File: config.mk
export PLATFORM = asap7
export DESIGN_NAME = reg_scoreboard
export DESIGN_NICKNAME = d
export VERILOG_FILES = /design/src/rtl/reg_scoreboard_pkg.sv /design/src/rtl/sb_counter.sv /design/src/rtl/reg_scoreboard.sv
export SDC_FILE = /design/constraint.sdc
export NUM_CORES = 1
export LEC_CHECK = 0
export BUFFER_PORTS_ARGS = -buffer_cell BUFx2_ASAP7_75t_R
export CAP_MARGIN = 20
export CORE_MARGIN = 1.2
export CORE_UTILIZATION = 50
export CORNER = TC
export DETAILED_ROUTE_END_ITERATION = 6
export GPL_TIMING_DRIVEN = 0
export HOLD_SLACK_MARGIN = 8.0
export PLACE_DENSITY = 0.78
export SYNTH_ARGS = -nofsm -noshare
export SYNTH_HDL_FRONTEND = slang
export SYNTH_HIERARCHICAL = 1
export SYNTH_MINIMUM_KEEP_SIZE = 0
export SYNTH_SLANG_ARGS = --single-unit
File: constraint.sdc
# times in ps, capacitances in fF
create_clock -name clk -period 620 [get_ports clk]
set_clock_uncertainty 20 [all_clocks]
set_input_delay 62 -clock clk [delete_from_list [all_inputs] [get_ports clk]]
set_output_delay 62 -clock clk [all_outputs]
set_load 2 [all_outputs]
File: src/rtl/reg_scoreboard_pkg.sv
// Shared constants for the register scoreboard and its per-register counters.
package reg_scoreboard_pkg;

    localparam int unsigned REG_ADDR_W   = 4;
    localparam int unsigned NUM_REGS_DEF = 16;
    localparam int unsigned INFLIGHT_W   = 5;

    // Architectural register indices with special roles.
    localparam logic [REG_ADDR_W-1:0] PC = 4'd15;
    localparam logic [REG_ADDR_W-1:0] LR = 4'd14;
    localparam logic [REG_ADDR_W-1:0] SP = 4'd13;

endpackage

File: src/rtl/sb_counter.sv
// Pending-write counter for one register: up on issue, down on write-back,
// holds at its limits and flags a write-back that finds it already empty.
module sb_counter #(
    parameter int unsigned CNT_W = 2
) (
    input  logic             clk,
    input  logic             rst,
    input  logic             inc,
    input  logic             dec,
    output logic [CNT_W-1:0] count,
    output logic             nonzero,
    output logic             underflow
);

    localparam logic [CNT_W-1:0] CNT_MAX = '1;
    localparam logic [CNT_W-1:0] CNT_ONE = CNT_W'(1);

    logic [CNT_W-1:0] count_q, count_d;

    // Next count: simultaneous inc and dec cancel; never wrap past either end.
    always_comb begin
        count_d = count_q;
        if (inc && !dec) begin
            if (count_q != CNT_MAX) count_d = count_q + CNT_ONE;
        end else if (dec && !inc) begin
            if (count_q != '0) count_d = count_q - CNT_ONE;
        end
    end

    // Count register, cleared asynchronously.
    always_ff @(posedge clk or posedge rst) begin
        if (rst) count_q <= '0;
        else     count_q <= count_d;
    end

    assign count     = count_q;
    assign nonzero   = (count_q != '0);
    assign underflow = dec && (count_q == '0);

endmodule

File: src/rtl/reg_scoreboard.sv
// Register scoreboard: counts writes in flight between issue and write-back
// and stalls ID while an instruction's sources (or its dest counter) are busy.
module reg_scoreboard
    import reg_scoreboard_pkg::*;
#(
    parameter int unsigned NUM_REGS  = NUM_REGS_DEF,
    parameter int unsigned CNT_W     = 2,
    parameter bit          WB_BYPASS = 1'b1
) (
    input  logic                  clk,
    input  logic                  rst,
    input  logic                  issue_valid,
    input  logic                  issue_wb_en,
    input  logic [REG_ADDR_W-1:0] issue_dest,
    input  logic [REG_ADDR_W-1:0] issue_src1,
    input  logic [REG_ADDR_W-1:0] issue_src2,
    input  logic                  issue_two_src,
    input  logic                  issue_kill,
    input  logic [REG_ADDR_W-1:0] Dest_wb,
    input  logic                  writeBackEn,
    output logic                  hazard,
    output logic                  issue_accept,
    output logic [NUM_REGS-1:0]   pending_mask,
    output logic [INFLIGHT_W-1:0] inflight,
    output logic                  err_underflow
);

    localparam int unsigned      ADDR_SPAN = 2 ** REG_ADDR_W;
    localparam logic [CNT_W-1:0] CNT_MAX   = '1;
    localparam logic [CNT_W-1:0] CNT_ONE   = CNT_W'(1);

    // Padded to the full address space so any 4-bit index reads a defined 0.
    logic [CNT_W-1:0]      cnt_ext [ADDR_SPAN];
    logic [NUM_REGS-1:0]   uflow_vec;
    logic                  inc;
    logic                  dec_eff;
    logic                  pend1, pend2, full;
    logic [INFLIGHT_W-1:0] inflight_q;
    logic                  err_q;

    assign inc     = issue_accept && issue_wb_en;
    // Padded entries read 0, so out-of-range write-backs never count here.
    assign dec_eff = writeBackEn && (cnt_ext[Dest_wb] != '0);

    for (genvar r = 0; r < ADDR_SPAN; r++) begin : g_reg
        if (r < NUM_REGS) begin : g_cnt
            logic inc_r, dec_r;
            assign inc_r = inc && (issue_dest == REG_ADDR_W'(r));
            assign dec_r = writeBackEn && (Dest_wb == REG_ADDR_W'(r));
            sb_counter #(
                .CNT_W(CNT_W)
            ) u_cnt (
                .clk      (clk),
                .rst      (rst),
                .inc      (inc_r),
                .dec      (dec_r),
                .count    (cnt_ext[r]),
                .nonzero  (pending_mask[r]),
                .underflow(uflow_vec[r])
            );
        end else begin : g_pad
            assign cnt_ext[r] = '0;
        end
    end

    // Source pending / dest-full checks against pre-increment counts.
    always_comb begin
        pend1 = (cnt_ext[issue_src1] != '0);
        pend2 = (cnt_ext[issue_src2] != '0);
        // Last outstanding write landing this cycle reaches the file before use.
        if (WB_BYPASS && writeBackEn && (Dest_wb == issue_src1) &&
            (cnt_ext[issue_src1] == CNT_ONE)) begin
            pend1 = 1'b0;
        end
        if (WB_BYPASS && writeBackEn && (Dest_wb == issue_src2) &&
            (cnt_ext[issue_src2] == CNT_ONE)) begin
            pend2 = 1'b0;
        end
        full = issue_wb_en && (cnt_ext[issue_dest] == CNT_MAX) &&
               !(writeBackEn && (Dest_wb == issue_dest));
        hazard       = !rst && issue_valid && (pend1 || (issue_two_src && pend2) || full);
        issue_accept = issue_valid && !hazard && !issue_kill;
    end

    // Total in-flight writes; only write-backs that find a pending entry count.
    always_ff @(posedge clk or posedge rst) begin
        if (rst) inflight_q <= '0;
        else     inflight_q <= inflight_q + INFLIGHT_W'(inc) - INFLIGHT_W'(dec_eff);
    end

    // Sticky underflow flag, cleared only by reset.
    always_ff @(posedge clk or posedge rst) begin
        if (rst)             err_q <= 1'b0;
        else if (|uflow_vec) err_q <= 1'b1;
    end

    assign inflight      = inflight_q;
    assign err_underflow = err_q;

endmodule

==> summary.md, run 1 <==
| Metric | Value |
|---|---|
| Top FF cell, synth | DFFASRHQNx1 |
| Worst-path fanout max | 6 |
| Post-CTS Resized | 0 |
| Total negative setup slack | 0 ps |
| Vias per cell | between 7 and 8 |
| Worst-margin pin slew | approximately 94 ps |
| Slew headroom | between 70% and 80% |
| Largest net degree at the start of global routing | 21 |
| Total power | 266 uW |
| Die Area | 195 um^2 |
| Io pins | 47 |
| Crit start category | flop |
| Post-Syn Instances | 612 |
| Final-stage net count | between 700 and 800 |
| Min Tclk post-route | 532 ps |
| Crit Path Class | flop to flop |
| Dpl cells | 755 |
| DRC | 0 |
| Sequential power share | 31.7% |
| First-pass GRT wire length | around 2500 um |
| Switching power | between 100 and 150 uW |
| Die height | 14.0 um |
| Routability cong. | 0.617 |
| Hold WC Path Type | primary input to async pin |
| Dpl ws | around 96 ps |
| Sink Count | 38 |
| Pwr per Cell Area | 3610 mW/mm^2 |
| Die X | 14.0 um |
| Via Count | 5841 |
| Slew Limit Fails | 0 |
| End of the critical path | inflight[4] |
| R2r worst-path depth | 13 |
| Arr. time, crit path | 553 ps |
| CTS clk-pin slew, worst paths | around 25 ps |
| Area growth syn-to-layout | 10.7% |
| Std cell rows | 42 |
| First-pass iteration count of the detailed router | 4 |
| FMAX | 1880 MHz |
| Total track usage | 10.1% |
| Library cells used by synthesis | 34 |
| Cts hold-fix bufs | 0 |
| Final worst setup slack | 88.3 ps |
| Vias in the first global route | 5189 |
| RSZ-0062 raised after global routing | false |
| Post-DP HPWL | between 1000 and 1500 um |
| CTS Buffer Depth | 2 |
| Starting density of the core | 51.2% |
| P_leak | 62.3 nW |
| MaxCap Viol Count | 0 |
| Post-CTS setup buffer count | 0 |
| Critical Path RT | 641 ps |
| Core Area | approximately 130 um^2 |
| Reg2reg start | g_reg[2].g_cnt.u_cnt/count[1] |
| Clk pwr share | 20.0% |
| Cell Area, Placed | 72.9 um^2 |
| CTS tree | done |
| Worst Setup SP | g_reg[2].g_cnt.u_cnt/count[1] |
| Final antenna diode count | 0 |
| Ys async rst share | 100% |
| Syn avg cell area | approximately 0.11 um^2 |
| Sequential share of the synthesized area | 21.6% |
| Fin. Hold Viols | 0 |
| Final ANT Viol Nets | 0 |
| Outcome | complete, no violations |
| Post-synthesis register bit count | 38 |
| Port bufs | 38 |
| Non-Filler Instances | 763 |
| CTS Buf Count | 5 |
| Comb pwr share | 48.3% |
| GR Overflow Total | 0 |
| Final Setup Violations | 0 |
| CTS H-Tree Depth | 2 |
| Period utilisation layout | 85.8% |
| Final Cell Area | 73.8 um^2 |
| Worst R2R End | inflight[4] |
| R2r setup slk | 88 ps |
| Switching share of power | 41.3% |
| CTS root buf | BUFx4 |
| Clock Latency Late Sink | a little under 60 ps |
| Peak VDD IR | roughly 1.0 mV |
| Syn Std Cell Area | ~67 um^2 |
| Yosys warnings | 48 |
| Routed WL | 1640 um |
| Crit end category | flop |
| Routed len/inst | 2.15 um |
| Starting DRC count in detailed routing | 223 |
| Pint | between 150 and 200 uW |
| Fraction of layout cells with a size suffix above 1 | 36.7% |
## routing by layer
metal	wire length, um	part of all wire [%]	track usage (%)	vias to the layer above
M6	0	0	0	0
M7	0	0	0	-
M2	542	33	22.8	3149
M3	838	51	21.4	454
M4	213	13	2.30	60
M5	43	2.6	2.21	2
M1	-	-	-	2176
## through the flow
step / hold WS, ps / utilization, %
final: 17.0 / 56.6
after global routing: 18.7 / 56.6
after CTS: 18.3 / 56.6
after detailed placement: 46.1 / 55.9
after global placement: 45.0 / 55.9
after floorplan: 26.0 / -
## power groups by stage
stage	combinational (mW)	clock [mW]	sequential (mW)
final	0.129	0.0534	0.0845
after global routing	0.134	0.0566	0.0860
after CTS	0.128	0.0544	0.0844
after detailed placement	0.127	0	0.0861
after global placement	0.126	0	0.0854
after floorplan	0.102	0	0.0838
## cells by family (layout without fill, tap and decap cells)
group / count (synthesis) / after routing / share of synthesized area (%)
adder cells (fa/ha/maj): 1 / 1 / 0.306
AO/OA/AOI/OAI: 152 / 152 / 26.1
flip-flops: 38 / 38 / 21.6
XOR/XNOR: 34 / 34 / 8.19
buffers and inverters: 143 / 189 / 12.1
other: 17 / 38 / 1.11
AND/OR/NAND/NOR: 227 / 227 / 30.6
## sequential cells by signal (all words and copies together), names as in the netlist
| register | count |
|---|---|
| g.g_cnt.u_cnt/count | 32 |
| err_underflow | 1 |
| inflight | 5 |
## layout by cell type (no fill, tap or decap), types with 2 or more instances in the layout
master and instances:
XOR2x2 4, AND3x1 65, AOI21x1 2, AND5x1 5, OR5x1 3, AO221x2 16, TIEHIx1 38, OR3x1 39
OAI21x1 16, BUFx4 5, DFFASRHQNx1 38, NAND2x1 70, AO21x1 27, OA211x2 43, OA33x2 6, AND4x1 5
NOR2x1 4, XNOR2x2 29, OR4x1 10, BUFx12f 2, OR2x2 3, AND2x2 21, OA21x2 39, BUFx3 4
INVx4 16, INVx1 103, BUFx2 56
## how the worst min path moves through the flow
stage	depth (start not counted)	endpoint	startpoint	slack [ps]
2_1_floorplan	1	g_reg[0].g_cnt.u_cnt/count[0]	rst	26
3_3_place_gp	1	inflight[3]	inflight[3]	45
3_5_place_dp	1	inflight[3]	inflight[3]	46
4_1_cts	2	g_reg[12].g_cnt.u_cnt/count[1]	rst	18
5_1_grt	2	g_reg[13].g_cnt.u_cnt/count[0]	rst	19
6_report	2	g_reg[13].g_cnt.u_cnt/count[0]	rst	17
## cell type report
cell class,count,area [um^2]
Sequential cell,38,14.4
Clock buffer,7,0.889
Tap cell,84,2.45
Tie cell,38,1.66
Multi-Input combinational cell,414,43.5
Buffer,24,2.19
Timing Repair Buffer,38,2.77
Inverter,119,5.88
Fill cell,680,56.6
Clock inverter,1,0.0875
## critical path, stage by stage, from the launching register on
cell and delay (ps):
DFFASRHQNx1 71, INVx1 38, INVx1 23, OA211x2 35, OR4x1 38, AND4x1 19
OR5x1 51, AO31x2 31, OR4x2 55, FAx1 40, AND4x1 37, INVx1 8
AND2x2 20, XNOR2x2 27
## Yosys cell counts (5+ instances only)
cell type / number / area (um^2)
BUFx2: 18 / 1.31
AO221x2: 16 / 2.57
AND3x1: 65 / 5.69
AO21x1: 27 / 2.36
OR4x1: 10 / 1.02
OA211x2: 43 / 5.02
INVx4: 15 / 1.31
OAI21x1: 16 / 1.87
AND5x1: 5 / 0.583
TIEHIx1: 17 / 0.744
XNOR2x2: 29 / 4.65
AND4x1: 5 / 0.510
DFFASRHQNx1: 38 / 14.4
OA33x2: 6 / 0.875
AND2x2: 21 / 1.84
NAND2x1: 70 / 6.12
INVx1: 103 / 4.51
OA21x2: 39 / 3.98
OR3x1: 39 / 3.41
No activity file was read; power rests on OpenSTA's default activity.
==> run 2: changes to the inputs <==
--- a/config.mk
+++ b/config.mk
@@ -5,15 +5,15 @@
 export SDC_FILE = /design/constraint.sdc
 export NUM_CORES = 1
 export LEC_CHECK = 0
+export ABC_AREA = 1
 export BUFFER_PORTS_ARGS = -buffer_cell BUFx2_ASAP7_75t_R
-export CAP_MARGIN = 20
 export CORE_MARGIN = 1.2
 export CORE_UTILIZATION = 50
 export CORNER = TC
 export DETAILED_ROUTE_END_ITERATION = 6
 export GPL_TIMING_DRIVEN = 0
 export HOLD_SLACK_MARGIN = 8.0
-export PLACE_DENSITY = 0.78
+export PLACE_DENSITY = 0.77
 export SYNTH_ARGS = -nofsm -noshare
 export SYNTH_HDL_FRONTEND = slang
 export SYNTH_HIERARCHICAL = 1
==> summary.md, run 2 <==
| Metric | Value |
|---|---|
| Outcome | complete, no violations |
| Final worst setup slack | 74.3 ps |
| Sink Count | 38 |
| Cell taking the most area after synthesis | DFFASRHQNx1 |
| Yosys warnings | 48 |
| Dpl ws | 78.8 ps |
| Crit Path Class | flop to flop |
| Max reg flops | 32 |
| Cts hold-fix bufs | 0 |
| Total negative setup slack | 0 ps |
| Routability cong. | between 0.6 and 0.7 |
| GR Overflow Total | 0 |
| Fraction of layout cells with a size suffix above 1 | 28.2% |
| Slew headroom | 73.1% |
| Die Area | between 200 and 250 um^2 |
| Syn avg cell area | 0.110 um^2 |
| Largest net degree at the start of global routing | 19 |
| Routed WL | approximately 1800 um |
| Port bufs | 35 |
| Die height | between 15 and 20 um |
| Worst-path fanout max | 7 |
| Core Area | 164 um^2 |
| Std cell rows | between 40 and 50 |
| Library cells used by synthesis | 32 |
| Final-stage net count | 854 |
| P_leak | 66.9 nW |
| Area contributors post-synth | DFFASRHQNx1 17%, NAND2x1 14%, OAI21x1 12% |
| Post-CTS setup buffer count | 0 |
| Most frequent cells in the layout | 132 x NAND2x1, 111 x INVx1, 87 x OAI21x1 |
| Crit start category | flop |
| Die X | 15.4 um |
| Cell with the most instances after synthesis | NAND2x1 |
| Min Tclk post-route | around 550 ps |
| Pwr per Cell Area | 4840 mW/mm^2 |
| Final ANT Viol Nets | 0 |
| Total track usage | 9.39% |
| Post-CTS Resized | 0 |
| Post-Syn Instances | 767 |
| Hold WC Path Type | primary input to async pin |
| DRC | 0 |
| Worst-margin pin slew | between 80 and 90 ps |
| Peak VDD IR | 1.37 mV |
| Commonest non-fill, non-tap cell in the layout | NAND2x1 |
| Crit end category | flop |
| CTS Buf Count | 5 |
| Starting density of the core | 51.5% |
| Ys async rst share | 100% |
| Syn Std Cell Area | 84.4 um^2 |
| CTS root buf | BUFx4 |
| Routed len/inst | ~1.9 um |
| FMAX | about 1800 MHz |
| Post-synthesis register bit count | 38 |
| First-pass iteration count of the detailed router | 4 |
| First-pass GRT wire length | 2900 um |
| MaxCap Viol Count | 0 |
| Vias per cell | around 6.6 |
| Critical Path RT | 641 ps |
| Via Count | between 6000 and 7000 |
| Slew Limit Fails | 0 |
| Post-DP HPWL | 1470 um |
| Sequential share of the synthesized area | 17.1% |
| Period utilisation layout | 88.0% |
| CTS tree | done |
| Starting DRC count in detailed routing | 66 |
| Top FF cell, synth | DFFASRHQNx1 |
| Top cell type's share of synthesized area | between 15 and 20% |
| Area growth syn-to-layout | 8.45% |
| Final Setup Violations | 0 |
| Clock Latency Late Sink | 57 ps |
| CTS clk-pin slew, worst paths | 22 ps |
| Io pins | 47 |
| Vias in the first global route | around 5800 |
| RSZ-0062 raised after global routing | false |
| CTS H-Tree Depth | 2 |
| Final antenna diode count | 0 |
| CTS Buffer Depth | 2 |
| Arr. time, crit path | 567 ps |
| Fin. Hold Viols | 0 |
| Post-synth top cells | 132 x NAND2x1, 111 x INVx1, 87 x OAI21x1 |
| Fillers | ~980 |
[run 2: stage by stage]
stage	utilization (%)	total power, mW	instances	hold slack [ps]	instance area [um^2]
finish	55.9	0.443	924	13.2	91.5
detailed placement	55.3	0.394	917	57.6	90.6
global placement	55.3	0.392	917	56.9	90.6
floorplan	-	0.346	788	26.0	85.3
CTS	55.9	0.445	924	14.9	91.5
global route	55.9	0.462	924	16.0	91.5
[run 2: path summary, 6_finish.rpt]
path,slack (ps),start,endpoint,depth (start not counted)
worst max-delay path,74,g_reg[8].g_cnt.u_cnt/count[0],inflight[4],18
min in group clk,35,issue_wb_en,inflight[0],4
worst max register to register,74,g_reg[8].g_cnt.u_cnt/count[0],inflight[4],18
worst min register to register,57,inflight[4],inflight[4],2
worst min-delay path,13,rst,g_reg[6].g_cnt.u_cnt/count[0],2
max in group asynchronous,518,rst,err_underflow,2
[run 2: final cells by class]
class | instances | area [um^2] | share of cell area, %
multi-input cells | 554 | 60.3 | 65.9
flip-flops and latches | 38 | 14.4 | 15.7
inverters | 136 | 6.37 | 6.96
well taps | 94 | 2.74 | 2.99
repair buffers | 35 | 2.55 | 2.79
plain buffers | 22 | 2.55 | 2.79
tie cells | 38 | 1.66 | 1.82
clock buffers | 7 | 0.919 | 1.00
[run 2: per-layer routing]
metal	track usage, %	up-vias	routed length, um	part of all wire [%]
M7	0	-	0	0
M6	0	0	0	0
M5	1.66	0	35	1.9
M4	2.09	30	193	11
M3	19.3	350	895	50
M2	22.2	3325	673	37
M1	-	2439	-	-
[run 2: power breakdown]
part / internal [mW] / total [mW] / switching, mW
registers: 0.0857 / 0.126 / 0.0402
logic: 0.107 / 0.266 / 0.159
clock network: 0.0281 / 0.0515 / 0.0234
[run 2: critical path, cell delays in order, from the launching register on]
cell         delay, ps
DFFASRHQNx1         90
INVx1               38
INVx1               35
NOR2x1              24
INVx1               13
AOI21x1             15
OAI21x1             13
AOI21x1             15
OAI21x1             13
AOI21x1             16
OAI21x1             19
NAND3x2             36
NAND2x2             23
NAND2x2             17
AND2x2              25
FAx1                29
AND3x1              29
AO21x1              23
XOR2x2              33
[run 2: cell families (layout without fill, tap and decap cells)]
group                      count (synthesis)  count (layout)  share of synthesized area (%)
and+or+nand+nor                          353             353                           43.2
DFF                                       38              38                           17.1
adders and majority gates                  1               1                          0.242
xor gates and xnor gates                  16              16                           3.06
buffers and inverters                    158             200                           10.6
other                                     17              38                          0.881
AOI/OAI and AO/OA                        184             184                           25.0
==> run 3: changes to the inputs <==
--- a/config.mk
+++ b/config.mk
@@ -16,6 +16,4 @@
 export PLACE_DENSITY = 0.77
 export SYNTH_ARGS = -nofsm -noshare
 export SYNTH_HDL_FRONTEND = slang
-export SYNTH_HIERARCHICAL = 1
-export SYNTH_MINIMUM_KEEP_SIZE = 0
 export SYNTH_SLANG_ARGS = --single-unit
==> summary.md, run 3 <==
| Metric | Value |
|---|---|
| Via Count | 6544 |
| Area growth syn-to-layout | 9.75% |
| Arr. time, crit path | 541 ps |
| Dpl cells | 895 |
| Routed len/inst | 2.28 um |
| Vias in the first global route | 5742 |
| Io pins | 47 |
| Slew headroom | 72.1% |
| Crit Path Class | flop to flop |
| Yosys warnings | 1 |
| First-pass iteration count of the detailed router | 4 |
| M4 routed WL | approximately 250 um |
| Routability cong. | roughly 0.65 |
| GR Overflow Total | 0 |
| Post-synthesis register bit count | 38 |
| Largest stage delay, worst path | approximately 92 ps |
| Crit end category | flop |
| MaxCap Viol Count | 0 |
| Post-synth top cells | 99 x NOR2x1, 92 x NAND2x1, 79 x INVx1, 79 x OAI21x1, 70 x AOI21x1 |
| Non-Filler Instances | 904 |
| Min Tclk post-route | 518 ps |
| Cell taking the most area after synthesis | DFFASRHQNx1 |
| Starting density of the core | 51.9% |
| Core Area | 158 um^2 |
| Worst R2R End | inflight[4] |
| Worst-path fanout max | 6 |
| Hold WC Path Type | primary input to async pin |
| Cell Area, Placed | 89.1 um^2 |
| Post-CTS Resized | 0 |
| Reg2reg start | g_reg[2].g_cnt.u_cnt.count[1] |
| Post-CTS setup buffer count | 0 |
| Top cell type's share of synthesized area | 17.5% |
| WL M3 | 998 um |
| Cell with the most instances after synthesis | NOR2x1 |
| Syn Std Cell Area | 82.1 um^2 |
| Worst Setup SP | g_reg[2].g_cnt.u_cnt.count[1] |
| Critical Path RT | 642 ps |
| Final Setup Violations | 0 |
| CP max stage cell | DFFASRHQNx1 |
| Most frequent cells in the layout | 99 x NOR2x1, 92 x NAND2x1, 89 x BUFx2 |
| Post-Syn Instances | 733 |
| CTS root buf | BUFx4 |
| Final ANT Viol Nets | 0 |
| M2 wire length | 780 um |
| Syn avg cell area | 0.112 um^2 |
| R2r worst-path depth | 17 |
| Final Cell Area | 90.1 um^2 |
| RSZ-0062 raised after global routing | false |
| Final-stage net count | around 840 |
| Routed WL | around 2100 um |
| Fraction of layout cells with a size suffix above 1 | 23.5% |
| Ys async rst share | between 90% and 100% |
| Area contributors post-synth | DFFASRHQNx1 18%, OAI21x1 11%, NOR2x1 11% |
| Die Area | between 200 and 250 um^2 |
| Clock Latency Late Sink | 58 ps |
| Sequential share of the synthesized area | 17.5% |
| Crit start category | flop |
| Pwr per Cell Area | 6390 mW/mm^2 |
| Library cells used by synthesis | 38 |
| Die X | approximately 15 um |
| End of the critical path | inflight[4] |
| Commonest non-fill, non-tap cell in the layout | NOR2x1 |
| Die height | roughly 15 um |
| Std cell rows | 46 |
| Port bufs | 32 |
| Worst-margin pin slew | 89.2 ps |
| Cts hold-fix bufs | 1 |
| Peak VDD IR | 1.79 mV |
| FMAX | 1930 MHz |
| Cells along the critical path | INVx1, NAND2x1, AOI21x1, INVx1, AOI21x1, NOR2x1, AOI21x1, NAND2x1, NAND2x1, OAI21x1, NAND2x1, OAI21x1, AO21x1, FAx1, NOR2x1, OA21x2, XOR2x2 |
| Top FF cell, synth | DFFASRHQNx1 |
| Largest net degree at the start of global routing | 28 |
| DRC | 0 |
| Max reg flops | 32 |
| Fin. Hold Viols | 0 |
| Starting DRC count in detailed routing | 131 |
| P_leak | 63.0 nW |
| Post-DP HPWL | 1590 um |
| Slew Limit Fails | 0 |
| CTS clk-pin slew, worst paths | approximately 23 ps |
| Most frequent CP cell | NAND2x1 |
| CTS Buf Count | 5 |
| Total negative setup slack | 0 ps |
| Sink Count | 38 |
| First-pass GRT wire length | 3080 um |
| Period utilisation layout | 83.6% |
| Total track usage | 10.7% |
| Top Metal Used | M6 |
| CTS tree | done |
| Vias per cell | 7.24 |
| CTS Buffer Depth | 2 |
| R2r setup slk | 102 ps |
| Outcome | complete, no violations |
| CTS H-Tree Depth | 2 |
| Final antenna diode count | 0 |
==> run 3: cell count changes after synthesis, moves of 16 or more <==
| cell | previous run | this run |
|---|---|---|
| AND2x2 | 31 | 15 |
| AND3x1 | 17 | 34 |
| AO21x1 | 18 | 41 |
| BUFx2 | 7 | 55 |
| INVx1 | 111 | 79 |
| INVx2 | 22 | 5 |
| NAND2x1 | 132 | 92 |
| NOR2x1 | 74 | 99 |
| NOR2x2 | 64 | 6 |
| TIEHIx1 | 17 | 1 |
==> run 3: cells by family after synthesis <==
kind of cell | synth area share, %
XOR/XNOR | 2.75
AND/OR/NAND/NOR | 35.4
adder cells (fa/ha/maj) | 0.249
other | 0.0533
flip-flops | 17.5
buffers and inverters | 12.4
AO/OA/AOI/OAI | 31.5
==> run 3: stage by stage <==
stage          power [mW]  utilization [%]  setup WS (ps)  hold slack (ps)
2_1_floorplan       0.456                -            140             48.4
4_1_cts             0.573             56.9            104             11.3
3_5_place_dp        0.520             56.3           96.9             52.6
3_3_place_gp        0.517             56.1           99.6             51.3
6_report            0.576             56.9            102             10.5
5_1_grt             0.595             56.9           86.7             13.8
==> run 3: final cells by class <==
cell class / instances / area [um^2]
timing repair buffer: 34 / 2.73
buffer: 72 / 6.23
tap: 92 / 2.68
fill: 967 / 68.2
multi-input combinational: 535 / 57.4
clock buffer: 8 / 0.962
tie: 38 / 1.66
sequential: 38 / 14.4
inverter: 87 / 4.01
==> run 3: worst min path at each step <==
stage | startpoint | end | slack [ps] | cells after the start
after floorplan | inflight[0] | inflight[0] | 48 | 2
after global placement | inflight[0] | inflight[0] | 51 | 2
after detailed placement | inflight[0] | inflight[0] | 53 | 2
after CTS | rst | inflight[3] | 11 | 3
after global routing | rst | inflight[3] | 14 | 3
final | rst | inflight[0] | 11 | 3
==> run 3: layer usage <==
metal	global-route usage (%)	vias to the layer above
M7	0	-
M6	0	0
M5	1.05	2
M4	2.87	36
M3	21.8	489
M2	26.1	3545
M1	-	2472
==> run 3: report_power, final <==
part | total [mW] | switching, mW | leakage, nW | internal [mW]
Sequential | 0.122 | 0.0173 | 6.62 | 0.105
Combinational | 0.400 | 0.246 | 55.2 | 0.154
Clock | 0.0542 | 0.0259 | 1.21 | 0.0283
==> run 3: critical path: cells and delay by family (launching register included) <==
family	cells	cell delay, ps
AND/OR/NAND/NOR	6	112
XOR/XNOR	1	32
AO/OA/AOI/OAI	7	141
buffers and inverters	2	59
flip-flops	1	92
adder cells (fa/ha/maj)	1	43
